**src/rtl/s_mem_scheduler.sv**
```systemverilog
// Runs the RC4 engines in index order and arbitrates the single port of the shared S memory.
// Only the engine that currently holds the grant can reach the memory; reads are tagged with their owner.
module s_mem_scheduler #(
   parameter int unsigned ADDR_W   = 8,
   parameter int unsigned DATA_W   = 8,
   parameter int unsigned N_ENG    = 3,
   parameter int unsigned READ_LAT = 1
) (
   input  logic                      clk,
   input  logic                      rst,
   input  logic                      start,
   output logic                      busy,
   output logic                      done,
   output logic                      err,
   output logic [N_ENG-1:0]          eng_start,
   input  logic [N_ENG-1:0]          eng_done,
   output logic [N_ENG-1:0]          eng_gnt,
   input  logic [N_ENG-1:0]          eng_req,
   input  logic [N_ENG-1:0]          eng_wren,
   input  logic [N_ENG*ADDR_W-1:0]   eng_addr,
   input  logic [N_ENG*DATA_W-1:0]   eng_wdata,
   output logic [DATA_W-1:0]         eng_rdata,
   output logic [N_ENG-1:0]          eng_rvalid,
   output logic [ADDR_W-1:0]         mem_addr,
   output logic [DATA_W-1:0]         mem_data,
   output logic                      mem_wren,
   input  logic [DATA_W-1:0]         mem_q
);

   localparam int unsigned PH_W = (N_ENG > 1) ? $clog2(N_ENG) : 1;

   typedef enum logic [2:0] {StIdle, StStart, StRun, StDrain, StDone} state_e;

   state_e              state;
   logic [PH_W-1:0]     ph;
   logic [READ_LAT-1:0] rd_vld;
   logic [PH_W-1:0]     rd_own [READ_LAT];

   logic                rd_issue;
   logic [PH_W-1:0]     rd_issue_own;
   logic                bad_req;

   // Only the granted engine reaches the memory; rst blocks any access in its own cycle.
   always_comb begin
      mem_addr     = '0;
      mem_data     = '0;
      mem_wren     = 1'b0;
      rd_issue     = 1'b0;
      rd_issue_own = '0;
      for (int k = 0; k < N_ENG; k++) begin
         if (!rst && eng_gnt[k] && eng_req[k]) begin
            mem_addr     = eng_addr[k*ADDR_W +: ADDR_W];
            mem_data     = eng_wdata[k*DATA_W +: DATA_W];
            mem_wren     = eng_wren[k];
            rd_issue     = !eng_wren[k];
            rd_issue_own = PH_W'(k);
         end
      end
      bad_req = |(eng_req & ~eng_gnt);
   end

   always_comb begin
      eng_rdata = mem_q;
      for (int k = 0; k < N_ENG; k++) begin
         eng_rvalid[k] = rd_vld[READ_LAT-1] && (rd_own[READ_LAT-1] == PH_W'(k));
      end
   end

   always_ff @(posedge clk) begin
      if (rst) begin
         rd_vld <= '0;
         for (int i = 0; i < READ_LAT; i++) rd_own[i] <= '0;
      end else begin
         rd_vld[0] <= rd_issue;
         rd_own[0] <= rd_issue_own;
         for (int i = 1; i < READ_LAT; i++) begin
            rd_vld[i] <= rd_vld[i-1];
            rd_own[i] <= rd_own[i-1];
         end
      end
   end

   always_ff @(posedge clk) begin
      if (rst) begin
         state     <= StIdle;
         ph        <= '0;
         busy      <= 1'b0;
         done      <= 1'b0;
         err       <= 1'b0;
         eng_start <= '0;
         eng_gnt   <= '0;
      end else begin
         eng_start <= '0;
         err       <= err | bad_req;
         unique case (state)
            StIdle, StDone: begin
               if (start) begin
                  state     <= StStart;
                  ph        <= '0;
                  busy      <= 1'b1;
                  done      <= 1'b0;
                  err       <= bad_req;
                  eng_start <= N_ENG'(1);
               end
            end
            StStart: begin
               state   <= StRun;
               eng_gnt <= N_ENG'(1) << ph;
            end
            StRun: begin
               if (eng_done[ph]) begin
                  state   <= StDrain;
                  eng_gnt <= '0;
               end
            end
            StDrain: begin
               // The next engine starts only once every read of the current owner has returned.
               if (rd_vld == '0) begin
                  if (ph == PH_W'(N_ENG - 1)) begin
                     state <= StDone;
                     busy  <= 1'b0;
                     done  <= 1'b1;
                  end else begin
                     state     <= StStart;
                     ph        <= ph + PH_W'(1);
                     eng_start <= N_ENG'(1) << (ph + PH_W'(1));
                  end
               end
            end
            default: state <= StIdle;
         endcase
      end
   end

endmodule
```
**config.mk**
```make
export PLATFORM = asap7
export DESIGN_NAME = s_mem_scheduler
export DESIGN_NICKNAME = d
export VERILOG_FILES = /design/src/rtl/s_mem_scheduler.sv
export SDC_FILE = /design/constraint.sdc
export NUM_CORES = 1
export LEC_CHECK = 0
export ABC_CLOCK_PERIOD_IN_PS = 275
export CAP_MARGIN = 20
export CORE_ASPECT_RATIO = 1.2
export CORE_MARGIN = 0.75
export CORE_UTILIZATION = 50
export CORNER = BC
export DETAILED_ROUTE_END_ITERATION = 7
export DONT_BUFFER_PORTS = 1
export GPL_ROUTABILITY_DRIVEN = 0
export GPL_TIMING_DRIVEN = 0
export MAX_ROUTING_LAYER = M5
export PLACE_DENSITY_LB_ADDON = 0.2
export SYNTH_ARGS = -nofsm -noshare
export SYNTH_HDL_FRONTEND = slang
export SYNTH_SLANG_ARGS = --single-unit
```
**constraint.sdc**
```tcl
# times in ps, capacitances in fF
create_clock -name clk -period 275 [get_ports clk]
set_clock_uncertainty 15 [all_clocks]
set_input_delay 55 -clock clk [delete_from_list [all_inputs] [get_ports clk]]
set_output_delay 55 -clock clk [all_outputs]
set_load 0.5 [all_outputs]
```
Word-level counts from Yosys, hierarchy flattened --
Memory sizes are Yosys's and may differ from the RTL's. Index checks and enable logic that the tools add are counted.
Cells by class: $add $sub $neg 1, multipliers 0, div/mod/pow operators 0, order comparisons 1, eq/ne operators 12, shift-type cells 2, muxes and demuxes 46, bitwise operators 3, reduce and logical (&&, ||, !) cells 24
Operator list (number):
- $mux 8 | 6
- $mux 1 | 21
- $mux 3 | 7
- $pmux 3 s2 | 2
- $pmux 3 s4 | 1
- $mux 2 | 5
- $ne 2x2->1 const B | 5
- $logic_and 1x1->1 | 9
- $reduce_and 4->1 | 2
- $eq 3x2->1 const B | 2
- $shl 1x2->3 const A | 2
- $eq 2x2->1 const B | 2
- $logic_not 1->1 | 4
- $pmux 1 s2 | 2
- $pmux 2 s2 | 1
- $reduce_bool 2->1 | 2
- $reduce_or 2->1 | 2
- $and 3x3->3 | 1
- $eq 3x1->1 const B | 1
- $eq 3x3->1 const B | 1
- $logic_not 3->1 | 1
- $lt 2x3->1 const B | 1
- $not 3->3 | 1
- $reduce_and 3->1 | 1
- 7 further kinds | 7
Word-level totals: bits in registers 15, latch bits 0, bits in writable memories 2, memory bits (read-only) 0, input port bits 68, word-level logic and storage cells 98, memories 1
Memories:
- rd_own | words 1, bits a word 2, read ports 1, clocked after memory_dff 0, wr ports 1, RTL line 37 | logic [PH_W-1:0] rd_own [READ_LAT];

Logic depth before layout (Yosys ltp) --
Gate-level depths: netlist (run 1).
depth after elaboration 6, gate-level depth with buffers 8, depth with buffers taken out 6

Worst setup path after synthesis (run 1) --
Ideal clock, no wire load.
path type input -> output, start in rst, end out mem_data[0], arrival time 156.4 ps, data required time 205.0 ps, path slack 48.6 ps, stages 6, path buffers 1, cells stage by stage NOR2x1 NAND2x1 AND3x2 BUFx6f AO221x1 OA21x2
Between the ends: cells in the longest elaborated chain, start to end 6, elaborated cells between the ends (all ways) 10, classes of those cells 3 x mux; 7 x reduce/logical
Ends and longest elaborated chain:
- from (decl) | RTL line 10 | input logic rst,
- $logic_not 1->1 (*) | RTL line 51 | if (!rst && eng_gnt[k] && eng_req[k]) begin
- $logic_and 1x1->1 (2 in a row) | RTL line 51
- $mux 8 (2 in a row) | RTL line 51
- $mux 8 (*) | RTL line 51
- to (decl) | RTL line 25 | output logic [DATA_W-1:0] mem_data,
Mark *: on every way between the ends. The rest lies on a longest branch, timed or not.

Worst setup path after layout (run 1) --
start reg eng_gnt[2], end out mem_data[6]
Between the ends: cells in the longest elaborated chain, start to end 3
Ends and longest elaborated chain:
- from (decl) | RTL line 17 | output logic [N_ENG-1:0] eng_gnt,
- from (signal assigned) | RTL line 108 | eng_gnt <= N_ENG'(1) << ph;
- $logic_and 1x1->1 (2 in a row) | RTL line 51
- $mux 8 | RTL line 51
No other way between the ends.

==> results of run 1 <==
==> cells by family (layout without fill, tap and decap cells) <==
group                  count (synthesis)  in the layout  share of synthesized area [%]
XOR/XNOR                               1              1                         0.8594
flip-flops                            17             17                          26.56
buffers and inverters                 37             41                          14.77
AND/OR/NAND/NOR                       41             41                          21.33
AO/OA/AOI/OAI                         56             56                          36.48
==> power by group <==
part           internal, mW  leakage, nW  total [mW]  switching, mW
clock                0.0393        0.359      0.0703         0.0310
combinational        0.0254         10.7      0.0492         0.0238
sequential           0.0999         2.77       0.105        0.00534
total                 0.165         13.8       0.225         0.0602
==> timing repair <==
| item | CTS | global route |
|---|---|---|
| resized for setup | 0 | 1 |
| setup endpoints to repair | 0 | 1 |
| endpoints found under the hold margin | 0 | 0 |
==> state kept, by name, indices dropped and copies added, names as in the netlist <==
signal,flops
rd_vld,1
state,3
done,1
busy,1
eng_gnt,3
eng_start,3
err,1
rd_own,2
ph,2
==> layer usage <==
metal	global-route usage, %	share of wire [%]	up-vias
M1	-	-	556
M2	16.24	33	699
M3	16.26	43	151
M4	4.118	14	56
M5	3.608	10	0
M6	-	0	0
M7	-	0	-
==> cell usage after synthesis (2+ instances only) <==
| cell | number |
|---|---|
| INVx1 | 19 |
| OA21x2 | 19 |
| AO221x1 | 17 |
| DFFHQNx1 | 17 |
| BUFx2 | 10 |
| AND3x1 | 9 |
| NOR2x1 | 8 |
| AND2x2 | 4 |
| AO21x1 | 4 |
| BUFx6f | 4 |
| NAND2x1 | 4 |
| OR3x1 | 4 |
| AND4x1 | 3 |
| OAI21x1 | 3 |
| AO21x2 | 2 |
| AO22x1 | 2 |
| AOI21x1 | 2 |
| NOR2x2 | 2 |
| OA211x2 | 2 |
| OR2x2 | 2 |
==> worst min-delay path by stage <==
stage / start / endpoint / slack (ps) / cells after the start
after floorplan: done / done / 32 / 2
final: eng_wren[2] / rd_vld / 11 / 2
after detailed placement: done / done / 35 / 2
after global placement: done / done / 34 / 2
after global routing: eng_req[2] / rd_own[0][0] / 10 / 2
after CTS: eng_wren[2] / rd_vld / 11 / 2
==> area by class of cell <==
type	instances	area (sq um)
Buffer	16	1.691
Clock buffer	4	0.4520
Fill cell	198	15.43
Inverter	21	1.064
Multi-Input combinational cell	98	11.05
Sequential cell	17	4.957
Tap cell	48	1.400
==> worst max-delay path, stage by stage (launching register included) <==
cell	delay, ps
DFFHQNx1	53
INVx4	9
NAND2x2	10
OR2x2	15
BUFx6f	16
INVx8	8
BUFx12f	14
AO221x1	22
OA21x2	13
==> metrics by stage <==
stage / std cells / hold WS (ps)
after floorplan: 152 / 32.15
after global placement: 200 / 34.17
after detailed placement: 200 / 34.57
after CTS: 204 / 10.93
after global routing: 204 / 10.30
final: 204 / 10.76
==> results.md, run 1 <==
- GRT Total Usage: 10.69%
- Mapped Nets: 220
- Placed inst area: 20.06 sq um
- Routed via count: 1462
- CTS Buf Count: 3
- #FFs+latches synth: 17
- Layout area overhead: 10.47%
- CTS max path bufs: 2
- Flop2flop setup slack: 87 ps
- Crit path kind: flip-flop to output port
- Post-Synthesis Cell Area: 18.66 sq um
- Vias in the first global route: 1564
- FF-to-FF Start: ph[0]
- CORE AREA: 36.04 sq um
- Input/output buffers: 0
- Starting Density: 51.78%
- DP HPWL: 328.7 um
- Fraction of layout cells with a size suffix above 1: 37.82%
- Final Core Density: 57.20%
- Dpl ws: 39.80 ps
- Final min period: 265.9 ps
- Die area: 57.97 sq um
- Max-cap violation count: 0
- DRT Pass-1 Iters: 4
- Routed Antenna Nets: 0
- Setup ws final: 9.074 ps
- Post-route clock period utilization: 96.70%
- DRC violations left: 0
- Power Density: 10910 nW/um^2
- Nets: 225
- Remaining Overflow, GRT: 0
- R2r worst-path depth: 5
- Max Clock Freq: 3.760 GHz
- Total clock sinks: 17
- Rows: 24
- Setup crit start: eng_gnt[2]
- Endpoint type of the worst setup path: output port
- Critical R2R Capture: eng_gnt[2]
- Slew @ Worst Pin: 44.75 ps
- Die width: 7.077 um
- Crit path arrival time: 196 ps
- Die H: 8.192 um
- Static Leak: 13.81 nW
- Area leader, netlist: DFFHQNx1
- H-tree depth: 1
- Worst setup SP type: flip-flop
- WL/cell: 1.961 um
- Largest net degree at the start of global routing: 11
- Synth top area cells: DFFHQNx1 (27%), AO221x1 (13%), OA21x2 (10%)
- Clock Tree Root: BUFx2
- Worst-path fanout max: 10
- Type of the worst min-delay path: input pin to flip-flop
- RSZ-0062 raised after global routing: no
- Mean post-synth cell area: 0.1228 sq um
- CTS Hold Bufs: 0
- Pwr Total: 224.8 uW
- Yosys synthesis warning count: 1
- Status: complete, no violations
- Sequential area share after synthesis: 26.56%
- Main synth FF type: DFFHQNx1
- IO Pins: 105
- TritonCTS clock tree: done
- Initial DRC count: 91
- Final hold violation count: 0
- Most frequent cells in the layout: INVx1 (19), OA21x2 (19), AO221x1 (17), DFFHQNx1 (17), BUFx2 (13)
- Setup Fix Bufs, Post-CTS: 0
- DR WL M4: 54 um
- Avg Vias per Cell: 7.167
- M3 wire length: 172 um
- Synth cell types: 35
- Final wirelength: 400 um
- Final setup violation count: 0
- Worst Setup EP: mem_data[6]
- Non-Filler Cell Area, Final: 20.62 sq um
- Worst EP required: 205 ps
- Setup tns final: 0 ps
- Post-synth ARST share: 0%
- Synth top area share: 26.56%
- Reg clk slew, reported paths: 23 ps
- Wire length on M2: 132 um
- Worst IR Drop VDD: 4.234 mV
- Later-pin clock latency in the skew report: 33 ps
- Ant diodes: 0
- Slew Limit Fails: 0
- Slew margin rel.: 86.02%
- Global-route wire length before repair: 636 um
- Cell count after synthesis: 152
Power figures use the tool's default switching activity.
==> inputs of run 2 (changes only) <==
RECOVER_POWER = 25   (was not set)
==> results.md, run 2 (synthesis results as in run 1) <==
- Slew @ Worst Pin: 44.75 ps
- Largest net degree at the start of global routing: 11
- Rows: 24
- Vias in the first global route: 1564
- Fraction of layout cells with a size suffix above 1: 37.82%
- Layout area overhead: 10.24%
- Max-cap violation count: 0
- Clock Tree Root: BUFx2
- Initial DRC count: 91
- CP top delay family: flip-flops
- Final wirelength: 400 um
- Worst IR Drop VDD: 4.234 mV
- Avg Vias per Cell: 7.167
- DRT Pass-1 Iters: 4
- Biggest registers after layout: eng_gnt (3), eng_start (3), state (3)
- Dpl ws: 39.80 ps
- Final min period: 265.9 ps
- Routed Antenna Nets: 0
- WL/cell: 1.961 um
- Worst-path fanout max: 10
- Ant diodes: 0
- DRC violations left: 0
- Pwr Total: 224.1 uW
- Final hold violation count: 0
- Setup tns final: 0 ps
- Nets: 225
- Slew margin rel.: 86.02%
- Fillers: 197
- WHS: 10.77 ps
- Later-pin clock latency in the skew report: 33 ps
- CP bufs+invs: 4
- Routed via count: 1462
- Crit-path slowest cell: DFFHQNx1
- TritonCTS clock tree: done
- GRT Total Usage: 10.69%
- Status: complete, no violations
- RSZ-0062 raised after global routing: no
- Crit path kind: flip-flop to output port
- Slew Limit Fails: 0
- CTS max path bufs: 2
- Worst EP required: 205 ps
- Setup ws final: 9.081 ps
- Final setup violation count: 0
- H-tree depth: 1
- Worst setup SP type: flip-flop
- Power Density: 10890 nW/um^2
- Final Core Density: 57.08%
- Global-route wire length before repair: 636 um
- CP peak stage delay: 53 ps
- CTS Buf Count: 3
- Remaining Overflow, GRT: 0
- Input/output buffers: 0
- Total clock sinks: 17
- Reg clk slew, reported paths: 23 ps
- IO Pins: 105
- Type of the worst min-delay path: input pin to flip-flop
- CTS Hold Bufs: 0
- Static Leak: 13.74 nW
- Die area: 57.97 sq um
- Endpoint type of the worst setup path: output port
- CORE AREA: 36.04 sq um
- Crit path arrival time: 196 ps
- DP HPWL: 328.7 um
- Most frequent cells in the layout: INVx1 (19), OA21x2 (19), AO221x1 (17), DFFHQNx1 (17), BUFx2 (14)
- Post-route clock period utilization: 96.70%
- Cell Chain, Critical Path: INVx4, NAND2x2, OR2x2, BUFx6f, INVx8, BUFx12f, AO221x1, OA21x2
- Max Clock Freq: 3.761 GHz
- Starting Density: 51.78%
- Flop2flop setup slack: 87 ps
- Die width: 7.077 um
- Die H: 8.192 um
==> run 2: cell types whose count changed in the layout (fill, tap and decap cells not counted) <==
cell	previous run	this run
BUFx2	13	14
BUFx4f	1	0
==> run 2: per-stage QoR <==
stage	instances	area (sq um)
2_1_floorplan	152	18.66
3_3_place_gp	200	20.06
3_5_place_dp	200	20.06
4_1_cts	204	20.51
5_1_grt	204	20.57
6_report	204	20.57
==> run 2: where the power goes <==
group	leakage [nW]	internal, mW	switching (mW)
Combinational	10.6	0.0249	0.0238
Clock	0.359	0.0393	0.0310
Sequential	2.77	0.0999	0.00519
Total	13.7	0.164	0.0600
==> run 2: layout make-up <==
class | count | area, sq um | area share, %
multi-input combinational | 98 | 11.05 | 53.72
buffer | 16 | 1.648 | 8.008
sequential | 17 | 4.957 | 24.10
clock buffer | 4 | 0.4520 | 2.197
tap | 48 | 1.400 | 6.804
inverter | 21 | 1.064 | 5.174
==> run 2: path summary, 6_finish.rpt <==
kind                                   from           to  cells after the start
worst max-delay path             eng_gnt[2]  mem_data[6]                      8
worst min-delay path            eng_wren[2]       rd_vld                      2
worst max register to register        ph[0]   eng_gnt[2]                      5
worst min register to register         done         done                      2
==> run 2: timing repair <==
item / 4_1_cts / 5_1_grt
setup endpoints to repair: 0 / 1
setup buffers: 0 / 0
gates resized for setup: 0 / 1
==> run 2: layer usage <==
metal | GRT usage [%] | wire, um | vias up
M4 | 4.118 | 54 | 56
M2 | 16.24 | 132 | 699
M7 | - | 0 | -
M6 | - | 0 | 0
M1 | - | - | 556
M3 | 16.26 | 172 | 151
M5 | 3.608 | 40 | 0
==> inputs of run 3 (changes only) <==
GPL_TIMING_DRIVEN = 1   (was 0)
==> results.md, run 3 (synthesis results as in run 1) <==
- WL/cell: 2.089 um
- Status: complete, no violations
- Starting Density: 51.78%
- Remaining Overflow, GRT: 0
- Ant diodes: 0
- M4 Track Usage GR: 4.191%
- Routed Antenna Nets: 0
- Most used routing layer in global routing: M2
- Endpoint type of the worst setup path: output port
- CORE AREA: 36.04 sq um
- Clock power frac: 32.2%
- CTS Buf Count: 3
- Avg Vias per Cell: 7.387
- Combinational share of power: 18.7%
- Vias in the first global route: 1469
- Slew @ Worst Pin: 66.34 ps
- Nets: 212
- Setup tns final: 0 ps
- Die H: 8.192 um
- Routed via count: 1411
- M3 GRT Util: 14.74%
- DRC violations left: 0
- Flop2flop setup slack: 84 ps
- Wire length on M2: 126 um
- Non-Filler Cell Area, Final: 19.06 sq um
- Worst EP required: 205 ps
- Worst-path fanout max: 17
- Total clock sinks: 17
- GRT Total Usage: 10.35%
- Crit path arrival time: 195 ps
- Global-route wire length before repair: 624 um
- Die width: 7.077 um
- Largest net degree at the start of global routing: 20
- Final hold violation count: 0
- Max Clock Freq: 3.776 GHz
- Post-route clock period utilization: 96.29%
- Sw frac: 26.83%
- Rows: 24
- Later-pin clock latency in the skew report: 33 ps
- Biggest registers after layout: eng_gnt (3), eng_start (3), state (3)
- Power Density: 11520 nW/um^2
- Pwr Total: 219.5 uW
- P_sw: 58.89 uW
- H-tree depth: 1
- IO Pins: 105
- P_int: 160.6 uW
- Static Leak: 11.95 nW
- Slew margin rel.: 79.27%
- Final min period: 264.8 ps
- Slew Limit Fails: 0
- Final setup violation count: 0
- Type of the worst min-delay path: input pin to flip-flop
- DRT Pass-1 Iters: 4
- Placed inst area: 18.46 sq um
- M3 wire length: 171 um
- M2 Usage GRT: 16.22%
- DP HPWL: 316.1 um
- Initial DRC count: 76
- Layout area overhead: 2.112%
- DR WL M4: 58 um
- Max-cap violation count: 0
- Input/output buffers: 0
- Final wirelength: 399 um
- Sequential power share: 49.1%
- Clock Tree Root: BUFx2
- Die area: 57.97 sq um
- RSZ-0062 raised after global routing: no
- Worst setup SP type: flip-flop
- Most frequent cells in the layout: INVx1 (19), OA21x2 (19), AO221x1 (17), DFFHQNx1 (17), AND3x1 (9)
- Fraction of layout cells with a size suffix above 1: 32.17%
- TritonCTS clock tree: done
- Reg clk slew, reported paths: 23 ps
- CTS max path bufs: 2
- Crit path kind: flip-flop to output port
- Worst IR Drop VDD: 3.673 mV
## run 3: cell count changes in the layout (fill, tap and decap cells not counted), sizes merged
cell	before	now
BUF	20	7
## run 3: cell type report
type,count,area (sq um)
fill,202,16.99
tap,48,1.400
timing repair buffer,3,0.2333
clock buffer,4,0.4520
inverter,21,1.064
sequential,17,4.957
multi-input combinational,98,10.95
## run 3: stage by stage
step / util, % / hold slack, ps / setup WS (ps) / instances
after detailed placement: 51.21 / 35.48 / 43.73 / 185
after floorplan: - / 32.15 / 48.65 / 152
after global placement: 51.21 / 34.06 / 46.69 / 185
after CTS: 52.87 / 10.61 / 10.91 / 191
after global routing: 52.87 / 9.499 / 2.620 / 191
final: 52.87 / 10.27 / 10.20 / 191
## run 3: critical path, cell delays in order, from the launching register on
cell	delay (ps)
DFFHQNx1	48
NOR2x1	17
NAND2x1	14
AND3x2	38
AO221x1	26
OA21x2	16
## run 3: layer usage
layer / share of wire (%) / vias up
M6: 0 / 0
M5: 11 / 0
M7: 0 / -
M2: 32 / 651
M4: 15 / 66
M3: 43 / 164
M1: - / 530
## run 3: final timing paths
path	from	endpoint	cells after the start
worst max-delay path	eng_gnt[1]	mem_addr[2]	5
worst min-delay path	eng_wren[2]	rd_vld	2
worst max register to register	ph[1]	eng_gnt[2]	5
worst min register to register	done	done	2
## run 3: power by group through the flow
stage | logic, mW | registers [mW] | clock network [mW]
floorplan | 0.0449 | 0.109 | 0
finish | 0.0410 | 0.108 | 0.0707
global placement | 0.0392 | 0.111 | 0
CTS | 0.0410 | 0.108 | 0.0710
detailed placement | 0.0398 | 0.112 | 0
global route | 0.0430 | 0.108 | 0.0741
## run 3: what timing repair did
item                                   in CTS  in global routing
resized for setup                           0                  0
hold buffers                                2                  0
endpoints found under the hold margin       3                  0
setup buffers                               0                  0
